--- config.mk ---
export PLATFORM = asap7
export DESIGN_NAME = load_store_unit
export DESIGN_NICKNAME = d
export VERILOG_FILES = /design/src/rtl/lsu_pkg.sv /design/src/rtl/lsu_align.sv /design/src/rtl/load_store_unit.sv
export SDC_FILE = /design/constraint.sdc
export NUM_CORES = 1
export LEC_CHECK = 0
export BUFFER_PORTS_ARGS = -buffer_cell BUFx2_ASAP7_75t_R
export CAP_MARGIN = 30
export CORE_MARGIN = 2
export CORE_UTILIZATION = 30
export CORNER = TC
export DETAILED_ROUTE_END_ITERATION = 12
export SYNTH_ARGS = -nofsm -noshare
export SYNTH_HDL_FRONTEND = slang
export SYNTH_SLANG_ARGS = --single-unit
--- constraint.sdc ---
# times in ps, capacitances in fF
create_clock -name clk -period 483 [get_ports clk]
set_input_delay 96.6 -clock clk [delete_from_list [all_inputs] [get_ports clk]]
set_output_delay 96.6 -clock clk [all_outputs]
set_load 5 [all_outputs]
--- src/rtl/lsu_pkg.sv ---
// Shared definitions for the load/store unit: RV32I width codes and FSM states.
package lsu_pkg;

    localparam int unsigned XLEN = 32;

    localparam logic [2:0] F3_B  = 3'b000;
    localparam logic [2:0] F3_H  = 3'b001;
    localparam logic [2:0] F3_W  = 3'b010;
    localparam logic [2:0] F3_BU = 3'b100;
    localparam logic [2:0] F3_HU = 3'b101;

    typedef enum logic [2:0] {
        S_IDLE   = 3'd0,
        S_LD     = 3'd1,
        S_ST     = 3'd2,
        S_RMW_RD = 3'd3,
        S_RMW_WR = 3'd4,
        S_RESP   = 3'd5
    } state_t;

endpackage

--- src/rtl/lsu_align.sv ---
// Lane logic for the load/store unit (combinational).
//   funct3    : width code of the access
//   offset    : byte offset inside the word (already forced aligned for H/W)
//   word      : memory word (read data for loads, captured old word for RMW)
//   wdata     : store data, low byte/half/word used
//   load_data : lane extracted and sign/zero-extended
//   merged    : word with the store lane replaced
module lsu_align
    import lsu_pkg::*;
(
    input  logic [2:0]      funct3,
    input  logic [1:0]      offset,
    input  logic [XLEN-1:0] word,
    input  logic [XLEN-1:0] wdata,
    output logic [XLEN-1:0] load_data,
    output logic [XLEN-1:0] merged
);

    logic [4:0]      byte_sh;
    logic [4:0]      half_sh;
    logic [7:0]      byte_lane;
    logic [15:0]     half_lane;
    logic [XLEN-1:0] mask;
    logic [XLEN-1:0] ins;

    // Load extraction and extension
    always_comb begin
        byte_sh   = {offset, 3'b000};
        half_sh   = {offset[1], 4'b0000};
        byte_lane = word[byte_sh +: 8];
        half_lane = word[half_sh +: 16];
        load_data = word;
        case (funct3)
            F3_B:    load_data = {{24{byte_lane[7]}}, byte_lane};
            F3_BU:   load_data = {24'h0, byte_lane};
            F3_H:    load_data = {{16{half_lane[15]}}, half_lane};
            F3_HU:   load_data = {16'h0, half_lane};
            default: load_data = word;
        endcase
    end

    // Store lane merge: only the addressed lane takes new data
    always_comb begin
        mask = '1;
        ins  = wdata;
        case (funct3)
            F3_B: begin
                mask = 32'h0000_00FF << byte_sh;
                ins  = XLEN'(wdata[7:0]) << byte_sh;
            end
            F3_H: begin
                mask = 32'h0000_FFFF << half_sh;
                ins  = XLEN'(wdata[15:0]) << half_sh;
            end
            default: begin
                mask = '1;
                ins  = wdata;
            end
        endcase
        merged = (word & ~mask) | (ins & mask);
    end

endmodule

--- src/rtl/load_store_unit.sv ---
// Load/store unit: one core request at a time, word-wide data memory.
//   req_*  : core request (valid/ready handshake, store flag, funct3, addr, wdata)
//   resp_* : one-cycle response pulse with extended load data and error flag
//   mem_*  : word-aligned memory port; SB/SH go through read-modify-write
module load_store_unit
    import lsu_pkg::*;
#(
    parameter int unsigned ADDR_W       = 32,
    parameter bit          MISALIGN_ERR = 1'b1
) (
    input  logic              clk,
    input  logic              rst_n,
    input  logic              req_valid,
    output logic              req_ready,
    input  logic              req_store,
    input  logic [2:0]        req_funct3,
    input  logic [ADDR_W-1:0] req_addr,
    input  logic [XLEN-1:0]   req_wdata,
    output logic              resp_valid,
    output logic [XLEN-1:0]   resp_rdata,
    output logic              resp_err,
    output logic [ADDR_W-1:0] mem_addr,
    output logic [XLEN-1:0]   mem_write_data,
    output logic              mem_read,
    output logic              mem_write,
    input  logic [XLEN-1:0]   mem_read_data
);

    state_t              state;
    state_t              state_nxt;
    logic                store_q;
    logic [2:0]          f3_q;
    logic [ADDR_W-1:0]   addr_q;
    logic [XLEN-1:0]     wdata_q;
    logic [XLEN-1:0]     old_q;
    logic [XLEN-1:0]     rdata_q;
    logic                err_q;

    logic                hs;
    logic                illegal;
    logic                misalign;
    logic                req_err;
    logic [ADDR_W-1:0]   addr_fix;
    logic [XLEN-1:0]     align_word;
    logic [XLEN-1:0]     load_data;
    logic [XLEN-1:0]     merged;

    assign hs = req_valid & req_ready;

    // Request classification; misaligned H/W addresses are snapped to the lane boundary
    always_comb begin
        illegal = 1'b0;
        case (req_funct3)
            F3_B, F3_H, F3_W: illegal = 1'b0;
            F3_BU, F3_HU:     illegal = req_store;
            default:          illegal = 1'b1;
        endcase
        misalign = ((req_funct3[1:0] == 2'b01) && req_addr[0]) ||
                   ((req_funct3[1:0] == 2'b10) && (req_addr[1:0] != 2'b00));
        req_err  = illegal | (MISALIGN_ERR & misalign);
        addr_fix = req_addr;
        if (req_funct3[1:0] == 2'b01) addr_fix[0]   = 1'b0;
        if (req_funct3[1:0] == 2'b10) addr_fix[1:0] = 2'b00;
    end

    // Next-state logic
    always_comb begin
        state_nxt = state;
        case (state)
            S_IDLE: begin
                if (hs) begin
                    if (req_err)                  state_nxt = S_RESP;
                    else if (!req_store)          state_nxt = S_LD;
                    else if (req_funct3 == F3_W)  state_nxt = S_ST;
                    else                          state_nxt = S_RMW_RD;
                end
            end
            S_LD, S_ST, S_RMW_WR: state_nxt = S_RESP;
            S_RMW_RD:             state_nxt = S_RMW_WR;
            S_RESP:               state_nxt = S_IDLE;
            default:              state_nxt = S_IDLE;
        endcase
    end

    // State and request/data registers
    always_ff @(posedge clk or negedge rst_n) begin
        if (!rst_n) begin
            state   <= S_IDLE;
            store_q <= 1'b0;
            f3_q    <= 3'b000;
            addr_q  <= '0;
            wdata_q <= '0;
            old_q   <= '0;
            rdata_q <= '0;
            err_q   <= 1'b0;
        end else begin
            state <= state_nxt;
            if (hs) begin
                store_q <= req_store;
                f3_q    <= req_funct3;
                addr_q  <= addr_fix;
                wdata_q <= req_wdata;
            end
            if (state == S_RMW_RD) old_q <= mem_read_data;
            // Holds load data only through RESP; zero otherwise
            rdata_q <= ((state == S_LD) && !store_q) ? load_data : '0;
            err_q   <= hs & req_err;
        end
    end

    // Loads extract from live read data; RMW merges into the captured old word
    assign align_word = (state == S_LD) ? mem_read_data : old_q;

    lsu_align u_align (
        .funct3    (f3_q),
        .offset    (addr_q[1:0]),
        .word      (align_word),
        .wdata     (wdata_q),
        .load_data (load_data),
        .merged    (merged)
    );

    // Interface outputs decoded from state and latched registers only
    assign req_ready      = (state == S_IDLE);
    assign resp_valid     = (state == S_RESP);
    assign resp_rdata     = rdata_q;
    assign resp_err       = err_q;
    assign mem_read       = (state == S_LD) || (state == S_RMW_RD);
    assign mem_write      = (state == S_ST) || (state == S_RMW_WR);
    assign mem_addr       = (mem_read || mem_write) ? {addr_q[ADDR_W-1:2], 2'b00} : '0;
    assign mem_write_data = (state == S_ST)     ? wdata_q :
                            (state == S_RMW_WR) ? merged  : '0;

endmodule

# After elaboration in Yosys (flattened, before gate mapping)
# Index checks and enable logic that the tools add are counted.
dict set report totals {
  regBits 136
  input_bits 103
  out_inout_bits 101
  elab_cells 67
}
dict set report op_classes {
  n_eq_ne 15
  shifts 6
  muxes 16
  n_bitwise 7
  reduce_logical 15
}
# op count
set op_table {}
lappend op_table {{two-way mux 32 bit} 5}
lappend op_table {{case mux 32 bit (2 select lines)} 2}
lappend op_table {{case mux 32 bit (4 select lines)} 1}
lappend op_table {{bitwise AND 32 bit} 2}
lappend op_table {{inverter 32 bit} 1}
lappend op_table {{bitwise OR 32 bit} 1}
lappend op_table {{variable part select 32 x 6 -> 16 bit} 1}
lappend op_table {{variable part select 32 x 6 -> 8 bit} 1}
lappend op_table {{left shift 16 x 5 -> 32 bit} 1}
lappend op_table {{left shift 16 x 5 -> 32 bit, first input constant} 1}
lappend op_table {{left shift 8 x 5 -> 32 bit} 1}
lappend op_table {{left shift 8 x 5 -> 32 bit, first input constant} 1}
lappend op_table {{== test 3 bit, second input constant} 6}
lappend op_table {{== test 3 x 1 -> 1 bit, second input constant} 3}
lappend op_table {{== test 3 x 2 -> 1 bit, second input constant} 3}
lappend op_table {{zero test 3 bit} 3}
lappend op_table {{case mux 3 bit (3 select lines)} 1}
lappend op_table {{two-way mux 3 bit} 2}
lappend op_table {{OR reduction 3 bit} 2}
lappend op_table {{logical OR 1 bit} 4}
lappend op_table {{two-way mux 2 bit} 2}
lappend op_table {{logical AND 1 bit} 3}
lappend op_table {{bitwise AND 1 bit} 2}
lappend op_table {{== test 2 x 1 -> 1 bit, second input constant} 1}
lappend op_table {{other kinds (8)} 9}

# Logic depth before layout (Yosys ltp)
# Gate-level depths: netlist of the first run.
dict set report logic_depth {
  word_depth 7
  mapped_depth 9
}

# By module
# A second synthesis of the first run with hierarchy kept.
dict set report unflattened {
  hier_cells 864
  area_unflattened_um2 117.107
}
# module n_inst cells_each area_per_inst_um2 seq_area_each_um2
set by_module_without_submodules {}
lappend by_module_without_submodules {load_store_unit 1 689 98.517 51.555}
lappend by_module_without_submodules {lsu_align 1 175 18.590 0.000}

# Least setup slack after synthesis of the first run
# No wires, ideal clock.
dict set report synth_path {
  kind {flip-flop to output port}
  from {register state[0]}
  to {output port mem_write_data[21]}
  t_arrival_ps 283.8
  t_required_ps 386.4
  path_slack_ps 102.6
  stages_incl_launch_ff 8
  path_buffers 3
  path_cell_list {DFFASRHQNx1 -> INVx2 -> BUFx2 -> OR3x2 -> OA21x2 -> BUFx3 -> BUFx6f -> OAI22x1}
}
dict set report synth_between {
  elab_chain_cells 6
  elab_cells_between_ends 8
}
# item line_no
set synth_rtl {}
lappend synth_rtl {{start: declaration} load_store_unit.sv:29} ;# state_t state;
lappend synth_rtl {{start signal: assignment} load_store_unit.sv:97} ;# state <= state_nxt;
lappend synth_rtl {{== test 3 x 1 -> 1 bit} load_store_unit.sv:112} ;# assign align_word = (state == S_LD) ? mem_read_data : old_q;
lappend synth_rtl {{two-way mux 32 bit} load_store_unit.sv:112}
lappend synth_rtl {{bitwise AND 32 bit} lsu_align.sv:60} ;# merged = (word & ~mask) | (ins & mask);
lappend synth_rtl {{bitwise OR 32 bit} lsu_align.sv:60}
lappend synth_rtl {{two-way mux 32 bit} load_store_unit.sv:132} ;# (state == S_RMW_WR) ? merged : '0;
lappend synth_rtl {{two-way mux 32 bit *} load_store_unit.sv:131} ;# assign mem_write_data = (state == S_ST) ? wdata_q :
lappend synth_rtl {{end: declaration} load_store_unit.sv:23} ;# output logic [XLEN-1:0] mem_write_data,
# Every way passes the cells marked *; elsewhere a longest branch is shown, timed or not.

# Worst setup path after layout of the first run
dict set report layout_path {
  from {register state[2]}
  to {output port mem_write_data[7]}
}
# The elaborated chain is that of the path after synthesis.

==> qor.yml, run 1 <==
startpoint_type: "flip-flop"
die-area_um2: 557
hpwl_um: 2840
cts-buffers-inserted: 17
grt_usage_pct: 7.59
hold_violations: 0
cts_buffer_depth: 2
grtUsagem3_pct: 14.1
ys_async_sr_fraction_pct: 100
synth_top_area_cell: "DFFASRHQNx1"
postRouteAntennaNets: 0
io_pins: 204
relSlewSlack_pct: 16.2
powerDensity_mw_per_mm2: 16200
stdcell_count: 1272
wire_per_inst_um: 2.84
clkPwrFrac_pct: 14.4
power.total_uw: 2310
worstPathArrival_ps: 379
numClockSinks: 136
intPower_uw: 1210
io_buffer_count: 201
grt_max_degree: 72
drv_slew: 0
fin_crit_sh_pct: 98.4
synth_warnings: 1
sw_frac_of_total_pct: 47.5
pre_cts_slack_ps: 72.6
finalClockSkew_ps: 5.32
grt_busiest_layer: "M2"
viasPerCell: 7.16
rows: 72
vias: 9104
dieHeight_um: 23.6
m4_usage_pct: 4.26
grt_first_pass_wirelength_um: 5190
clockRootBuffer: "BUFx4"
synthTopCellsByArea: "DFFASRHQNx1 (45%), NOR2x1 (9.9%), AO21x1 (8.9%)"
post-route-util_pct: 37.5
grt_overflow_total: 0
worstPathCellList: "AND2x6 > NAND2x2 > BUFx3 > AO21x1 > OAI22x1 > BUFx2"
worst_ep_required_time_ps: 386
synth_seq_cells: 136
hold_path.class: "primary input to flip-flop"
fin_ws_ps: 7.64
status: "finished, final reports clean"
core_area_um2: 380
cts_max_level: 4
tns_ps: 0
place_inst: 1232
netlist_instances: 801
mostFrequentLayoutCell: "BUFx2"
wl_um: 3620
slowest_stage: "DFFASRHQNx1"
yosys.area.top_type_share_pct: 44.7
antenna_cells: 0
yosys_most_used_dff: "DFFASRHQNx1"
layout-drive-gt1-share_pct: 33.3
tightest_slew_ps: 268
comb_power_share_pct: 57.2
final_nets: 1219
cts_tree: "done"
drc_errors: 0
seqPwrFrac_pct: 28.4
clkTransAtPathRegs_ps: 17
netlist_area_um2: 115
synthToLayoutAreaGrowth_pct: 23.5
netSwitchingPower_uw: 1100
clkLatencyLatePin_ps: 85
drtIter0Drc: 301
max_stage_delay_ps: 81
mostFrequentLayoutCells: "BUFx2 (200), DFFASRHQNx1 (136), TIEHIx1 (136), NOR2x1 (131), AO21x1 (117)"
dr.pass1.iters: 4
timing.fmax_ghz: 2.10
ys_types: 42
ir_drop_mv: 4.17
setup_violations: 0
critPathMaxFanout: 19
leakage_uw: 0.0996
start_util_pct: 30.3
fin_crit_ps: 475
syn_avg_cell_area_um2: 0.144
yosysSeqAreaShare_pct: 44.7
grt_pass1_vias: 8205
die_w_um: 23.6
grt_use_m2_pct: 16.0
gp_congestion: 0.625
maxCapViolCount: 0
end_kind: "primary output"
critical_path_class: "flip-flop to primary output"
-- cells by family after synthesis --
logic type,after synthesis,synth area share [%]
XOR/XNOR,2,0.278
buffers and inverters,131,7.42
other,2,0.0759
AO/OA/AOI/OAI,293,29.2
flip-flops,136,44.7
adder cells (fa/ha/maj),1,0.114
AND/OR/NAND/NOR,236,18.2
-- path summary, 6_finish.rpt --
path	startpoint	endpoint	slack (ps)	cells past startpoint
worst max-delay path	state[2]	mem_write_data[7]	8	6
worst min-delay path	req_wdata[30]	wdata_q[30]	31	2
worst max register to register	state[0]	resp_rdata[12]	101	6
worst min register to register	addr_q[6]	addr_q[6]	75	2
max in group asynchronous	rst_n	resp_rdata[18]	294	2
min in group asynchronous	rst_n	wdata_q[11]	34	1
-- synthesized netlist by cell type, types with 3 or more instances --
cell type	count
BUFx6f	5
OAI22x1	39
BUFx3	10
OA211x2	10
OA22x2	13
AND2x2	9
AOI211x1	7
AND3x1	24
DFFASRHQNx1	136
OA31x2	8
INVx1	64
AO32x1	7
AO21x1	117
AOI21x1	8
OR3x1	23
AO33x2	5
OA222x2	8
OR2x2	6
NOR2x1	131
OA21x2	48
AO221x1	3
OAI21x1	15
BUFx2	48
NAND2x1	34
-- power groups by stage --
stage | Sequential [uW] | Combinational (uW) | Clock [uW]
floorplan | 619 | 1090 | 0
global placement | 661 | 1290 | 0
detailed placement | 660 | 1300 | 0
CTS | 654 | 1310 | 335
global route | 664 | 1370 | 347
finish | 657 | 1320 | 332
-- area by class of cell --
class	instances	area (um2)
Sequential cell	136	51.6
Inverter	66	2.96
Tap cell	144	4.20
Multi-Input combinational cell	532	55.2
Fill cell	1852	238
Clock inverter	9	0.773
Timing Repair Buffer	225	17.3
Tie cell	138	6.04
Clock buffer	22	4.30
-- timing repair --
item	4_1_cts	5_1_grt
resized for setup	3	11
pin swaps	1	0
setup endpoints to repair	23	26
hold buffers	0	0
endpoints found under the hold margin	0	0
setup buffers	5	4
-- per-layer routing --
layer | routed length (um) | part of all wire [%]
M6 | 0 | 0
M3 | 1630 | 45
M7 | 0 | 0
M4 | 493 | 14
M5 | 236 | 6.5
M2 | 1260 | 35
-- registers in the layout, summed over array words and instances (netlist names) --
register / flops
f3_q: 3
addr_q: 32
state: 3
old_q: 32
store_q: 1
resp_rdata: 32
resp_err: 1
wdata_q: 32
-- per-stage QoR --
| step | cell area (um2) | hold slack, ps |
|---|---|---|
| final | 142 | 30.6 |
| after global placement | 136 | 73.5 |
| after CTS | 142 | 28.3 |
| after detailed placement | 136 | 73.1 |
| after global routing | 142 | 24.5 |
| after floorplan | 121 | 71.2 |
-- critical path, delay by kind of cell (launching register included) --
kind / cells / cell delay (ps)
AND/OR/NAND/NOR: 2 / 81
flip-flops: 1 / 81
buffers and inverters: 2 / 73
AO/OA/AOI/OAI: 2 / 52
No activity file was read; power rests on OpenSTA's default activity.
==> run 2: changes to the inputs <==
==> constraint.sdc (replaced) <==
# times in ps, capacitances in fF
create_clock -name clk -period 483 [get_ports clk]
set_input_delay 0 -clock clk [delete_from_list [all_inputs] [get_ports clk]]
set_output_delay 0 -clock clk [all_outputs]
set_load 5 [all_outputs]
==> qor.yml, run 2 (synthesis gave the netlist of run 1 again) <==
status: "finished, final reports clean"
critPathTopFamily: "buffers and inverters"
netSwitchingPower_uw: 1150
io_buffer_count: 201
die-area_um2: 557
numClockSinks: 136
gp_congestion: 0.592
clkTransAtPathRegs_ps: 17
antenna_cells: 0
die_w_um: 23.6
fin_crit_ps: 433
tightest_slew_ps: 236
startpoint_type: "flip-flop"
cts_tree: "done"
worstPathCellList: "BUFx3 > NAND2x1 > OR2x2 > BUFx3 > OA21x2 > OAI22x1 > BUFx2"
grt_pass1_vias: 9382
end_kind: "primary output"
leakage_uw: 0.130
stdcell_count: 1716
worst_ep_required_time_ps: 483
sw_frac_of_total_pct: 46.2
hold_path.class: "primary input to flip-flop"
post-cts-setup-buffers: 0
critical_path_class: "flip-flop to primary output"
comb_power_share_pct: 60.3
clkPwrFrac_pct: 13.5
start_util_pct: 30.3
maxCapViolCount: 0
rows: 72
relSlewSlack_pct: 26.3
power.total_uw: 2500
synthToLayoutAreaGrowth_pct: 51.2
final_area_um2: 174
grt_overflow_total: 0
dieHeight_um: 23.6
critPathMaxFanout: 30
num-fill-cells: 1907
mostFrequentLayoutCells: "BUFx2 (656), DFFASRHQNx1 (136), TIEHIx1 (136), NOR2x1 (131), AO21x1 (117)"
wl_um: 3960
place_inst: 1229
setup_violations: 0
worstPathArrival_ps: 433
grt_max_degree: 69
rsz0062_at_grt: "no"
crit_top_cell: "BUFx3"
drv_slew: 0
whs_ps: 3.75
viasPerCell: 6.43
hpwl_um: 2710
vias: 11035
grt_usage_pct: 7.74
path_buf_inv: 3
clockRootBuffer: "BUFx4"
powerDensity_mw_per_mm2: 14300
ir_drop_mv: 4.58
postRouteAntennaNets: 0
hold_violations: 0
core_area_um2: 380
drc_errors: 0
dr.pass1.iters: 4
fin_crit_sh_pct: 89.6
finalClockSkew_ps: 5.22
max_stage_delay_ps: 65
io_pins: 204
clkLatencyLatePin_ps: 86
cts-buffers-inserted: 17
mostFrequentLayoutCell: "BUFx2"
wire_per_inst_um: 2.30
layout-drive-gt1-share_pct: 52.1
place_area_um2: 136
drtIter0Drc: 347
slowest_stage: "DFFASRHQNx1"
seqPwrFrac_pct: 26.2
tns_ps: 0
intPower_uw: 1340
timing.fmax_ghz: 2.31
grt_first_pass_wirelength_um: 5380
cts_buffer_depth: 2
cts_max_level: 4
final_nets: 1663
==> run 2: power by group through the flow <==
stage	registers, uW	logic, uW	clock network [uW]
after detailed placement	653	1300	0
after CTS	649	1450	342
after global placement	653	1300	0
final	654	1510	338
after global routing	661	1560	353
after floorplan	619	1090	0
==> run 2: path summary, 6_finish.rpt <==
check                            start            endpoint  slack [ps]  depth (start not counted)
min reg2reg                   old_q[0]            old_q[0]          80                          2
max in group asynchronous        rst_n           old_q[14]         410                          6
min in group asynchronous        rst_n         wdata_q[27]          13                          6
min                        req_addr[0]            resp_err           4                          5
max reg2reg                   state[1]           addr_q[0]          89                          9
max                           state[0]  mem_write_data[12]          50                          7
==> run 2: worst reg2reg max path, delay by kind of cell, from the launching register on <==
| kind | cells | stage delay [ps] |
|---|---|---|
| simple gates | 4 | 161 |
| flops | 1 | 88 |
| buf+inv | 4 | 110 |
| compound gates | 1 | 15 |
==> run 2: metrics by stage <==
stage          setup WS (ps)  utilization (%)
2_1_floorplan            198                -
3_5_place_dp             121             35.7
5_1_grt                 33.1             45.9
6_report                50.2             45.9
3_3_place_gp             128             35.7
4_1_cts                 44.0             42.0
==> run 2: cell type report <==
| class | instances | area, um2 | share of cell area [%] |
|---|---|---|---|
| inverter | 66 | 2.93 | 1.68 |
| tie | 138 | 6.04 | 3.46 |
| sequential | 136 | 51.6 | 29.6 |
| timing repair buffer | 669 | 49.3 | 28.3 |
| clock inverter | 8 | 0.700 | 0.402 |
| tap | 144 | 4.20 | 2.41 |
| clock buffer | 23 | 4.46 | 2.56 |
| multi-input combinational | 532 | 55.1 | 31.6 |
==> run 2: what timing repair did <==
action,in CTS,in global routing
setup endpoints to repair,0,0
hold buffers,255,201
resized for setup,0,0
endpoints found under the hold margin,185,174
==> run 2: routing by layer <==
| layer | global-route usage, % | part of all wire [%] | vias to the layer above | wire [um] |
|---|---|---|---|---|
| M1 | - | - | 4157 | - |
| M2 | 16.1 | 34 | 5969 | 1340 |
| M3 | 15.4 | 50 | 790 | 1970 |
| M4 | 3.97 | 12 | 119 | 485 |
| M5 | 2.37 | 4.1 | 0 | 161 |
| M6 | 0 | 0 | 0 | 0 |
| M7 | 0 | 0 | - | 0 |
==> run 3: changes to the inputs <==
Settings changed: RECOVER_POWER set to 50.
==> qor.yml, run 3 (synthesis gave the netlist of run 1 again) <==
cts_buffer_depth: 2
cts_resized: 0
grt_usage_pct: 7.74
intPower_uw: 1340
setup_violations: 0
vias: 11086
rows: 72
core_area_um2: 380
num-fill-cells: 1909
tightest_slew_ps: 310
fin_ws_ps: 44.2
gp_congestion: 0.592
die_w_um: 23.6
sw_frac_of_total_pct: 46.2
startpoint_type: "flip-flop"
critical_path_class: "flip-flop to primary output"
grt_overflow_total: 0
netSwitchingPower_uw: 1150
die-area_um2: 557
fin_crit_sh_pct: 90.9
wire_per_inst_um: 2.31
end_kind: "primary output"
hold_violations: 0
comb_power_share_pct: 60.2
antenna_cells: 0
rsz0062_at_grt: "no"
numClockSinks: 136
layout-drive-gt1-share_pct: 51.9
clkTransAtPathRegs_ps: 17
relSlewSlack_pct: 3.10
dr.pass1.iters: 4
hold_path.class: "primary input to flip-flop"
dieHeight_um: 23.6
cts_tree: "done"
seqPwrFrac_pct: 26.2
routed-wl-m3_um: 1960
worst_ep_required_time_ps: 483
mostFrequentLayoutCells: "BUFx2 (659), DFFASRHQNx1 (136), TIEHIx1 (136), NOR2x1 (131), AO21x1 (117)"
slowest_stage: "NAND2x2"
wirelength_m2_um: 1370
clkPwrFrac_pct: 13.6
drv_slew: 0
timing.fmax_ghz: 2.28
grt_max_degree: 69
route.m4.wl_um: 459
io_buffer_count: 201
status: "finished, final reports clean"
viasPerCell: 6.46
fin_crit_ps: 439
powerDensity_mw_per_mm2: 14300
worstPathArrival_ps: 439
postRouteAntennaNets: 0
synthToLayoutAreaGrowth_pct: 50.9
cts_max_level: 4
leakage_uw: 0.130
hpwl_um: 2710
critPathMaxFanout: 23
tns_ps: 0
drtIter0Drc: 369
worstPathCellList: "INVx1 > NAND2x2 > AO21x1 > OA222x2 > OAI22x1 > BUFx2"
cts-buffers-inserted: 17
finalClockSkew_ps: 5.16
start_util_pct: 30.3
pre_cts_slack_ps: 121
wl_um: 3960
clkLatencyLatePin_ps: 86
ctsHoldBuffers: 255
ir_drop_mv: 4.56
grt_first_pass_wirelength_um: 5380
final_nets: 1663
max_stage_delay_ps: 83
drc_errors: 0
post-cts-setup-buffers: 0
grt_pass1_vias: 9382
io_pins: 204
mostFrequentLayoutCell: "BUFx2"
maxCapViolCount: 0
clockRootBuffer: "BUFx4"
==> run 3: power by group through the flow <==
stage                     Sequential [uW]  Combinational, uW  Clock, uW
after floorplan                       619               1090          0
after global routing                  661               1560        353
final                                 654               1500        339
after detailed placement              653               1300          0
after CTS                             649               1450        342
after global placement                653               1300          0
==> run 3: final cells by class <==
type / count / area, um2 / area share, %
flip-flops and latches: 136 / 51.6 / 29.6
tie cells: 138 / 6.04 / 3.47
multi-input cells: 532 / 55.0 / 31.6
inverters: 66 / 2.89 / 1.66
repair buffers: 669 / 49.1 / 28.2
clock inverters: 8 / 0.700 / 0.402
well taps: 144 / 4.20 / 2.41
clock buffers: 23 / 4.46 / 2.57
==> run 3: path summary, 6_finish.rpt <==
check / cells after the start / startpoint / slack [ps] / to
worst max-delay path: 6 / state[0] / 44 / mem_write_data[31]
worst min-delay path: 5 / req_addr[0] / 3 / resp_err
worst max register to register: 9 / state[1] / 46 / addr_q[0]
worst min register to register: 2 / store_q / 80 / store_q
max in group asynchronous: 6 / rst_n / 336 / old_q[11]
min in group asynchronous: 6 / rst_n / 32 / f3_q[0]
==> run 3: stage by stage <==
step	total power [uW]	hold slack (ps)	cells	util (%)	instance area [um2]
final	2490	3.43	1716	45.8	174
after global routing	2570	-0.303	1716	45.8	174
after CTS	2440	-63.9	1515	42.0	160
after detailed placement	1960	24.8	1229	35.7	136
after global placement	1950	24.5	1229	35.7	136
after floorplan	1710	-21.2	937	-	121
==> run 3: metal layers <==
metal / vias up / share of wire (%) / GRT usage, %
M1: 4157 / - / -
M2: 6069 / 35 / 16.1
M3: 737 / 50 / 15.4
M4: 123 / 12 / 3.97
M5: 0 / 4.1 / 2.37
M6: 0 / 0 / 0
M7: - / 0 / 0
==> run 3: worst max-delay path, delay by kind of cell (launching register included) <==
kind                   cells  cell delay, ps
AO/OA/AOI/OAI              3             105
buffers and inverters      2              97
flip-flops                 1              60
AND/OR/NAND/NOR            1              83
